<file path="src/rtl/matmul_sequencer.sv">
// Protocol sequencer for the 3x3 UART matrix multiplier: parses the host
// command stream, loads matrix memories, kicks the Calculator and streams back the result.
module matmul_sequencer #(
  parameter logic [7:0] START_BYTE   = 8'hA5,
  parameter logic [7:0] MAT_SIZE     = 8'd3,
  parameter int unsigned N_ELEM       = 9,
  parameter int unsigned RES_W        = 16,
  parameter int unsigned MULT_TIMEOUT = 255,
  parameter int unsigned BUSY_TIMEOUT = 8
) (
  input  logic                      clk,
  input  logic                      rst,
  input  logic                      rx_valid,
  input  logic [7:0]                rx_data,
  input  logic                      tx_busy,
  input  logic                      mult_done,
  input  logic [N_ELEM*RES_W-1:0]   result,
  output logic                      wr_en_a,
  output logic                      wr_en_b,
  output logic [3:0]                wr_addr,
  output logic [7:0]                wr_data,
  output logic                      mult_start,
  output logic                      tx_start,
  output logic [7:0]                tx_data,
  output logic [2:0]                current_state,
  output logic                      error
);

  typedef enum logic [2:0] {
    IDLE             = 3'd0,
    RECEIVE_SIZE     = 3'd1,
    RECEIVE_MATRIX_A = 3'd2,
    RECEIVE_MATRIX_B = 3'd3,
    COMPUTE          = 3'd4,
    SEND_RESULT      = 3'd5
  } state_t;

  typedef enum logic [1:0] {
    TX_READY   = 2'd0,
    TX_WAIT_HI = 2'd1,
    TX_WAIT_LO = 2'd2
  } phase_t;

  localparam logic [3:0] LAST_ELEM = 4'(N_ELEM - 1);
  localparam logic [4:0] LAST_BYTE = 5'(2 * N_ELEM - 1);
  localparam logic [7:0] MULT_TO   = 8'(MULT_TIMEOUT);
  localparam logic [7:0] BUSY_TO   = 8'(BUSY_TIMEOUT);

  state_t                    state, state_n;
  phase_t                    phase, phase_n;
  logic [3:0]                cnt, cnt_n;
  logic [4:0]                byte_idx, byte_n;
  logic [7:0]                timer, timer_n;
  logic                      err_n;
  logic                      capture;
  logic [N_ELEM*RES_W-1:0]   res_q;
  logic [7:0]                tx_data_q;
  logic [7:0]                byte_pos;
  logic [7:0]                cur_byte;

  // Byte b lives at bit offset 8*(b^1): even b is the high byte of element b/2.
  assign byte_pos = {byte_idx ^ 5'd1, 3'b000};
  assign cur_byte = res_q[byte_pos +: 8];

  assign current_state = state;
  assign tx_data       = tx_start ? cur_byte : tx_data_q;

  always_ff @(posedge clk) begin
    if (rst) begin
      state     <= IDLE;
      phase     <= TX_READY;
      cnt       <= '0;
      byte_idx  <= '0;
      timer     <= '0;
      error     <= 1'b0;
      res_q     <= '0;
      tx_data_q <= '0;
    end else begin
      state    <= state_n;
      phase    <= phase_n;
      cnt      <= cnt_n;
      byte_idx <= byte_n;
      timer    <= timer_n;
      error    <= err_n;
      if (capture) res_q <= result;
      if (tx_start) tx_data_q <= cur_byte;
    end
  end

  always_comb begin
    state_n    = state;
    phase_n    = phase;
    cnt_n      = cnt;
    byte_n     = byte_idx;
    timer_n    = timer;
    err_n      = error;
    capture    = 1'b0;
    wr_en_a    = 1'b0;
    wr_en_b    = 1'b0;
    wr_addr    = '0;
    wr_data    = '0;
    mult_start = 1'b0;
    tx_start   = 1'b0;
    case (state)
      IDLE: begin
        if (rx_valid && rx_data == START_BYTE) begin
          state_n = RECEIVE_SIZE;
          err_n   = 1'b0;
        end
      end
      RECEIVE_SIZE: begin
        if (rx_valid) begin
          if (rx_data == MAT_SIZE) begin
            state_n = RECEIVE_MATRIX_A;
            cnt_n   = '0;
          end else begin
            state_n = IDLE;
            err_n   = 1'b1;
          end
        end
      end
      RECEIVE_MATRIX_A, RECEIVE_MATRIX_B: begin
        if (rx_valid) begin
          wr_en_a = (state == RECEIVE_MATRIX_A);
          wr_en_b = (state == RECEIVE_MATRIX_B);
          wr_addr = cnt;
          wr_data = rx_data;
          if (cnt == LAST_ELEM) begin
            cnt_n   = '0;
            timer_n = '0;
            state_n = (state == RECEIVE_MATRIX_A) ? RECEIVE_MATRIX_B : COMPUTE;
          end else begin
            cnt_n = cnt + 4'd1;
          end
        end
      end
      COMPUTE: begin
        // timer == 0 only in the entry cycle; a done seen then is stale.
        mult_start = (timer == 8'd0);
        timer_n    = timer + 8'd1;
        if (mult_done && !mult_start) begin
          capture = 1'b1;
          state_n = SEND_RESULT;
          phase_n = TX_READY;
          byte_n  = '0;
          timer_n = '0;
        end else if (timer_n == MULT_TO) begin
          err_n   = 1'b1;
          state_n = IDLE;
        end
      end
      SEND_RESULT: begin
        case (phase)
          TX_READY: begin
            if (!tx_busy) begin
              tx_start = 1'b1;
              phase_n  = TX_WAIT_HI;
              timer_n  = '0;
            end
          end
          TX_WAIT_HI: begin
            if (tx_busy) begin
              phase_n = TX_WAIT_LO;
            end else begin
              timer_n = timer + 8'd1;
              if (timer_n == BUSY_TO) begin
                err_n   = 1'b1;
                state_n = IDLE;
                phase_n = TX_READY;
              end
            end
          end
          TX_WAIT_LO: begin
            if (!tx_busy) begin
              phase_n = TX_READY;
              if (byte_idx == LAST_BYTE) state_n = IDLE;
              else byte_n = byte_idx + 5'd1;
            end
          end
          default: phase_n = TX_READY;
        endcase
      end
      default: state_n = IDLE;
    endcase
  end

endmodule

</file>
<file path="config.mk">
export PLATFORM = ihp-sg13g2
export DESIGN_NAME = matmul_sequencer
export DESIGN_NICKNAME = d
export VERILOG_FILES = /design/src/rtl/matmul_sequencer.sv
export SDC_FILE = /design/constraint.sdc
export NUM_CORES = 1
export LEC_CHECK = 0
export ABC_AREA = 1
export ABC_CLOCK_PERIOD_IN_PS = 2500
export BUFFER_PORTS_ARGS = -buffer_cell sg13g2_buf_2
export CORE_UTILIZATION = 23
export CTS_CLUSTER_SIZE = 5
export DETAILED_ROUTE_END_ITERATION = 7
export HOLD_SLACK_MARGIN = 0.03
export PLACE_DENSITY_LB_ADDON = 0.12
export SYNTH_ARGS = -nofsm -noshare
export SYNTH_HDL_FRONTEND = slang
export SYNTH_SLANG_ARGS = --single-unit
export TNS_END_PERCENT = 30
</file>
<file path="constraint.sdc">
create_clock -name clk -period 2.5 [get_ports clk]
set_input_delay 0.5 -clock clk [delete_from_list [all_inputs] [get_ports clk]]
set_output_delay 0.5 -clock clk [all_outputs]
set_load 0.005 [all_outputs]
</file>
# After elaboration in Yosys (flattened, before gate mapping)
# Index checks and enable logic that the tools add are counted.
dict set report totals {
  register_bits 175
  out_inout_bits 28
  wordCells 128
}
dict set report op_classes {
  add_sub_neg 3
  eq_ne 36
  shift 1
  n_mux 62
  bitwise_logic 1
  n_reduce_logical 17
}
# operator n
set op_table {}
lappend op_table {{$shiftx 144x9->8} 1}
lappend op_table {{$mux 8} 8}
lappend op_table {{$mux 3} 11}
lappend op_table {{$ne 2x2->1 const B} 14}
lappend op_table {{$mux 4} 6}
lappend op_table {{$ne 3x3->1 const B} 8}
lappend op_table {{$pmux 8 s3} 1}
lappend op_table {{$mux 5} 4}
lappend op_table {{$mux 1} 18}
lappend op_table {{$eq 8x8->1 const B} 2}
lappend op_table {{$pmux 8 s2} 1}
lappend op_table {{$pmux 3 s5} 1}
lappend op_table {{$mux 2} 6}
lappend op_table {{$pmux 5 s2} 1}
lappend op_table {{$reduce_and 10->1} 1}
lappend op_table {{$reduce_and 5->1} 2}
lappend op_table {{$reduce_and 9->1} 1}
lappend op_table {{$add 8x1->8 const B} 1}
lappend op_table {{$eq 8x2->1 const B} 1}
lappend op_table {{$eq 8x4->1 const B} 1}
lappend op_table {{$logic_not 8->1} 1}
lappend op_table {{$pmux 4 s2} 1}
lappend op_table {{$eq 3x2->1 const B} 2}
lappend op_table {{$eq 3x3->1 const B} 2}
lappend op_table {{23 further kinds} 25}

# Depth between registers and ports, before layout
dict set report depth {
  word_depth 6
  mapped_depth 14
  depth_no_buf 13
}

# Worst setup path after synthesis
# No wires, ideal clock.
dict set report synth_timing {
  kind {input port to output port}
  start {input port tx_busy}
  end {output port tx_data[2]}
  t_arrival_ns 1.030
  setup_slack_ns 0.970
  path_stages 8
  path_cell_list {inv_1 > nand3_1 > buf_1 > buf_4 > a21oi_1 > nand2_1 > nand2_1 > inv_1}
}
dict set report synth_via {
  elab_chain_cells 4
}
# element line_no
set synth_rtl {}
lappend synth_rtl {{start: declaration} 15} ;# input logic tx_busy,
lappend synth_rtl {{$mux 1} 155} ;# if (!tx_busy) begin
lappend synth_rtl {{$mux 1} 153} ;# case (phase)
lappend synth_rtl {{$mux 1} 104} ;# case (state)
lappend synth_rtl {{$mux 8} --}
lappend synth_rtl {{end: declaration} 24} ;# output logic [7:0] tx_data,
# Every way passes these cells.

# Final worst setup path
dict set report layout_timing {
  start {register byte_idx[0]}
  end {output port tx_data[5]}
}
dict set report layout_via {
  elab_chain_cells 3
}
# element line_no
set layout_rtl {}
lappend layout_rtl {{start: declaration} 52} ;# logic [4:0] byte_idx, byte_n;
lappend layout_rtl {{start signal: assignment} 82} ;# byte_idx <= byte_n;
lappend layout_rtl {{$not 1->1 (no line)} --}
lappend layout_rtl {{$shiftx 144x9->8} 63} ;# assign cur_byte = res_q[byte_pos +: 8];
lappend layout_rtl {{$mux 8} --}
# Every way passes these cells.

==> results by group <==
CTS
  – Clk buf depth: 3
  – CTS tree: done
  – Worst skew pair latency: ~0.39 ns
  – CTS Sinks: about 180
  – CTS buffer count: 49
  – Root Buffer: buf_8
  – Htree depth: 5
  – Clock Pin Slew Worst Setup and Hold Paths: about 0.030 ns
  – CTS Hold Bufs: 0

Logic synthesis
  – Flop and latch count out of synthesis: ~180
  – Seq/Total Area, Yosys: 0.509
  – Dominant register cell in the synthesized netlist: dfrbpq_1
  – Synth Cell Area: between 15000 and 20000 µm²
  – Post-synthesis cell count: 1174
  – Cell variety after synth: 27
  – Syn. warnings: 1
  – Syn avg cell area: 14.4 µm²

Pwr
  – Worst vdd ir: 4210 µV
  – Cell leakage power: between 3 and 4 µW
  – Power per cell area: 326 nW/µm²
  – Design Power: 7030 µW

Timing
  – Fin crit share: 0.898
  – Fin crit period: around 2.2 ns
  – Max-fanout violation count: 1
  – Slew of the pin with the lowest slew margin: between 0.2 and 0.3 ns
  – Final hold vios: 0
  – Final setup vio count: 0
  – Max Clk Rate: 0.446 GHz
  – Setup WS post-layout: approximately 0.26 ns
  – Worst Skew: around 0.0086 ns
  – Setup TNS: 0 ns
  – Final Max Slew Viols: 0
  – RSZ-0062 raised after global routing: no
  – Max-Slew Margin vs Limit: 0.884

Global route
  – Vias in the first global route: between 9000 and 10000
  – GRT Total Usage: 0.0638
  – Pin count of the biggest net entering global routing: 17
  – GRT overflow: 0
  – Initial antenna violation count: 0
  – First-pass GRT wire length: 67000 µm

Route
  – Vias: about 8400
  – DRC viols: 0
  – Antenna Nets Post-Route: 0
  – WL per Instance: roughly 28 µm
  – Avg Vias per Cell: 5.15
  – DR pass1 iterations: 4
  – Detailed-route wire length: 45200 µm
  – Initial DRC Count: ~290
  – WL Metal2: approximately 23000 µm
  – DR WL Metal3: 22000 µm
  – Metal4 WL: 113 µm

Run status
  – Status: finished, violations left
  – Failing checks: fanout limit

Final layout
  – FF+latch area: between 8000 and 9000 µm²
  – Commonest cells after routing, fill and taps aside: a21oi_1 (214), o21ai_1 (209), inv_1 (203)
  – Footprint of the multi-input gates: roughly 6400 µm²
  – Area Growth Syn to Fin: 27.9%
  – Commonest non-fill, non-tap cell in the layout: a21oi_1
  – Share of post-route cells with drive strength above 1: 0.184
  – Fin nets: approximately 1800
  – Ant diodes: 0
  – FILL cells: a little over 5000

Critical path
  – Kind of start point of the critical path: flip-flop
  – Critical path arrival: about 1.7 ns
  – Setup crit end kind: output port
  – Worst setup path class: reg2out
  – Crit Path Max Fanout: 8
  – CP required: around 2.0 ns

Flow run
  – Max cap viols: 0

Die
  – Number of core rows: around 70
  – Initial Utilization: 0.232
  – Die Ht: between 300 and 400 µm
  – Die width: roughly 310 µm
  – Core Area: around 73000 µm²
  – Die area: approximately 93000 µm²
  – Top-level I/O count: between 150 and 200
  – Tap Cells: 0

Place
  – RD Place Congestion: between 0.5 and 0.6
  – Dpl ws: between 0.4 and 0.5 ns
  – DP HPWL: ~38000 µm
  – IO Port Bufs: 184

Min path
  – Hold crit path type: reg2reg
## layout make-up
| cell class | count | area share |
|---|---|---|
| tie | 175 | 0.0589 |
| sequential | 175 | 0.398 |
| timing repair buffer | 307 | 0.121 |
| clock buffer | 49 | 0.0698 |
| multi-input combinational | 719 | 0.297 |
| clock inverter | 15 | 0.00379 |
| inverter | 199 | 0.0513 |
## state kept, by name (all words and copies together), names as in the netlist
signal / count
res_q: 144
timer: 8
tx_data_q: 8
byte_idx: 5
cnt: 4
current_state: 3
phase: 2
error: 1
## Yosys cell counts (9+ instances only)
cell type  count  area, µm²
a21oi_1      215       1950
o21ai_1      209       1900
inv_1        189       1030
dfrbpq_1     175       8570
nand2_1       95        689
nor2_1        57        414
nand3_1       49        445
buf_2         39        354
buf_1         28        203
nand2_2       19        207
nor3_1        17        154
nor2_2        11        120
nor2b_1       11       99.8
buf_4         10        145
nand2b_1      10       90.7
inv_2          9       65.3
## final timing paths
path / from / endpoint / slack (ns) / depth (start not counted)
worst max-delay path: byte_idx[0] / tx_data[5] / 0.26 / 11
worst min-delay path: cnt[2] / cnt[2] / 0.28 / 2
worst max register to register: current_state[2] / res_q[82] / 0.76 / 11
worst min register to register: cnt[2] / cnt[2] / 0.28 / 2
## per-layer routing
| layer | vias up | global-route usage | part of all wire |
|---|---|---|---|
| Metal1 | 4724 | - | - |
| Metal2 | 3696 | 0.144 | 0.51 |
| Metal3 | 26 | 0.113 | 0.49 |
| Metal4 | 0 | 0 | 0.0025 |
| Metal5 | - | 0 | 0 |
## logic make-up (layout without fill, tap and decap cells)
kind of cell	Yosys count	count (layout)	synth area share
buf+inv	279	570	0.111
flops	175	175	0.509
simple gates	285	285	0.144
other cells	1	175	0.000431
xor+xnor	1	1	0.000861
compound gates	433	433	0.234
## where the power goes
part           internal [µW]  switching [µW]  total, µW
clock                   1920             968       2890
sequential              3810            7.32       3820
combinational            124             197        321
## through the flow
| step | hold WS [ns] | util | instance area (µm²) | instances |
|---|---|---|---|---|
| floorplan | 0.264 | - | 18100 | 1348 |
| finish | 0.284 | 0.297 | 21600 | 1639 |
| CTS | 0.273 | 0.296 | 21500 | 1635 |
| detailed placement | 0.282 | 0.274 | 19900 | 1571 |
| global placement | 0.281 | 0.274 | 19900 | 1571 |
| global route | 0.286 | 0.297 | 21600 | 1639 |
## worst max-delay path: stages, from the launching register on
cell and delay (ns):
dfrbpq_2 0.24, buf_2 0.13, buf_1 0.16, buf_2 0.15
buf_1 0.17, nand2_1 0.09, o21ai_1 0.05, a21oi_1 0.08
nand2_1 0.06, o21ai_1 0.07, inv_1 0.07, buf_2 0.10
## repair_timing
item                                   in CTS  in global routing
gates resized for setup                     0                 15
setup buffers                               0                  4
setup endpoints to repair                   0                  8
endpoints found under the hold margin       0                  0
Power figures use the tool's default switching activity.
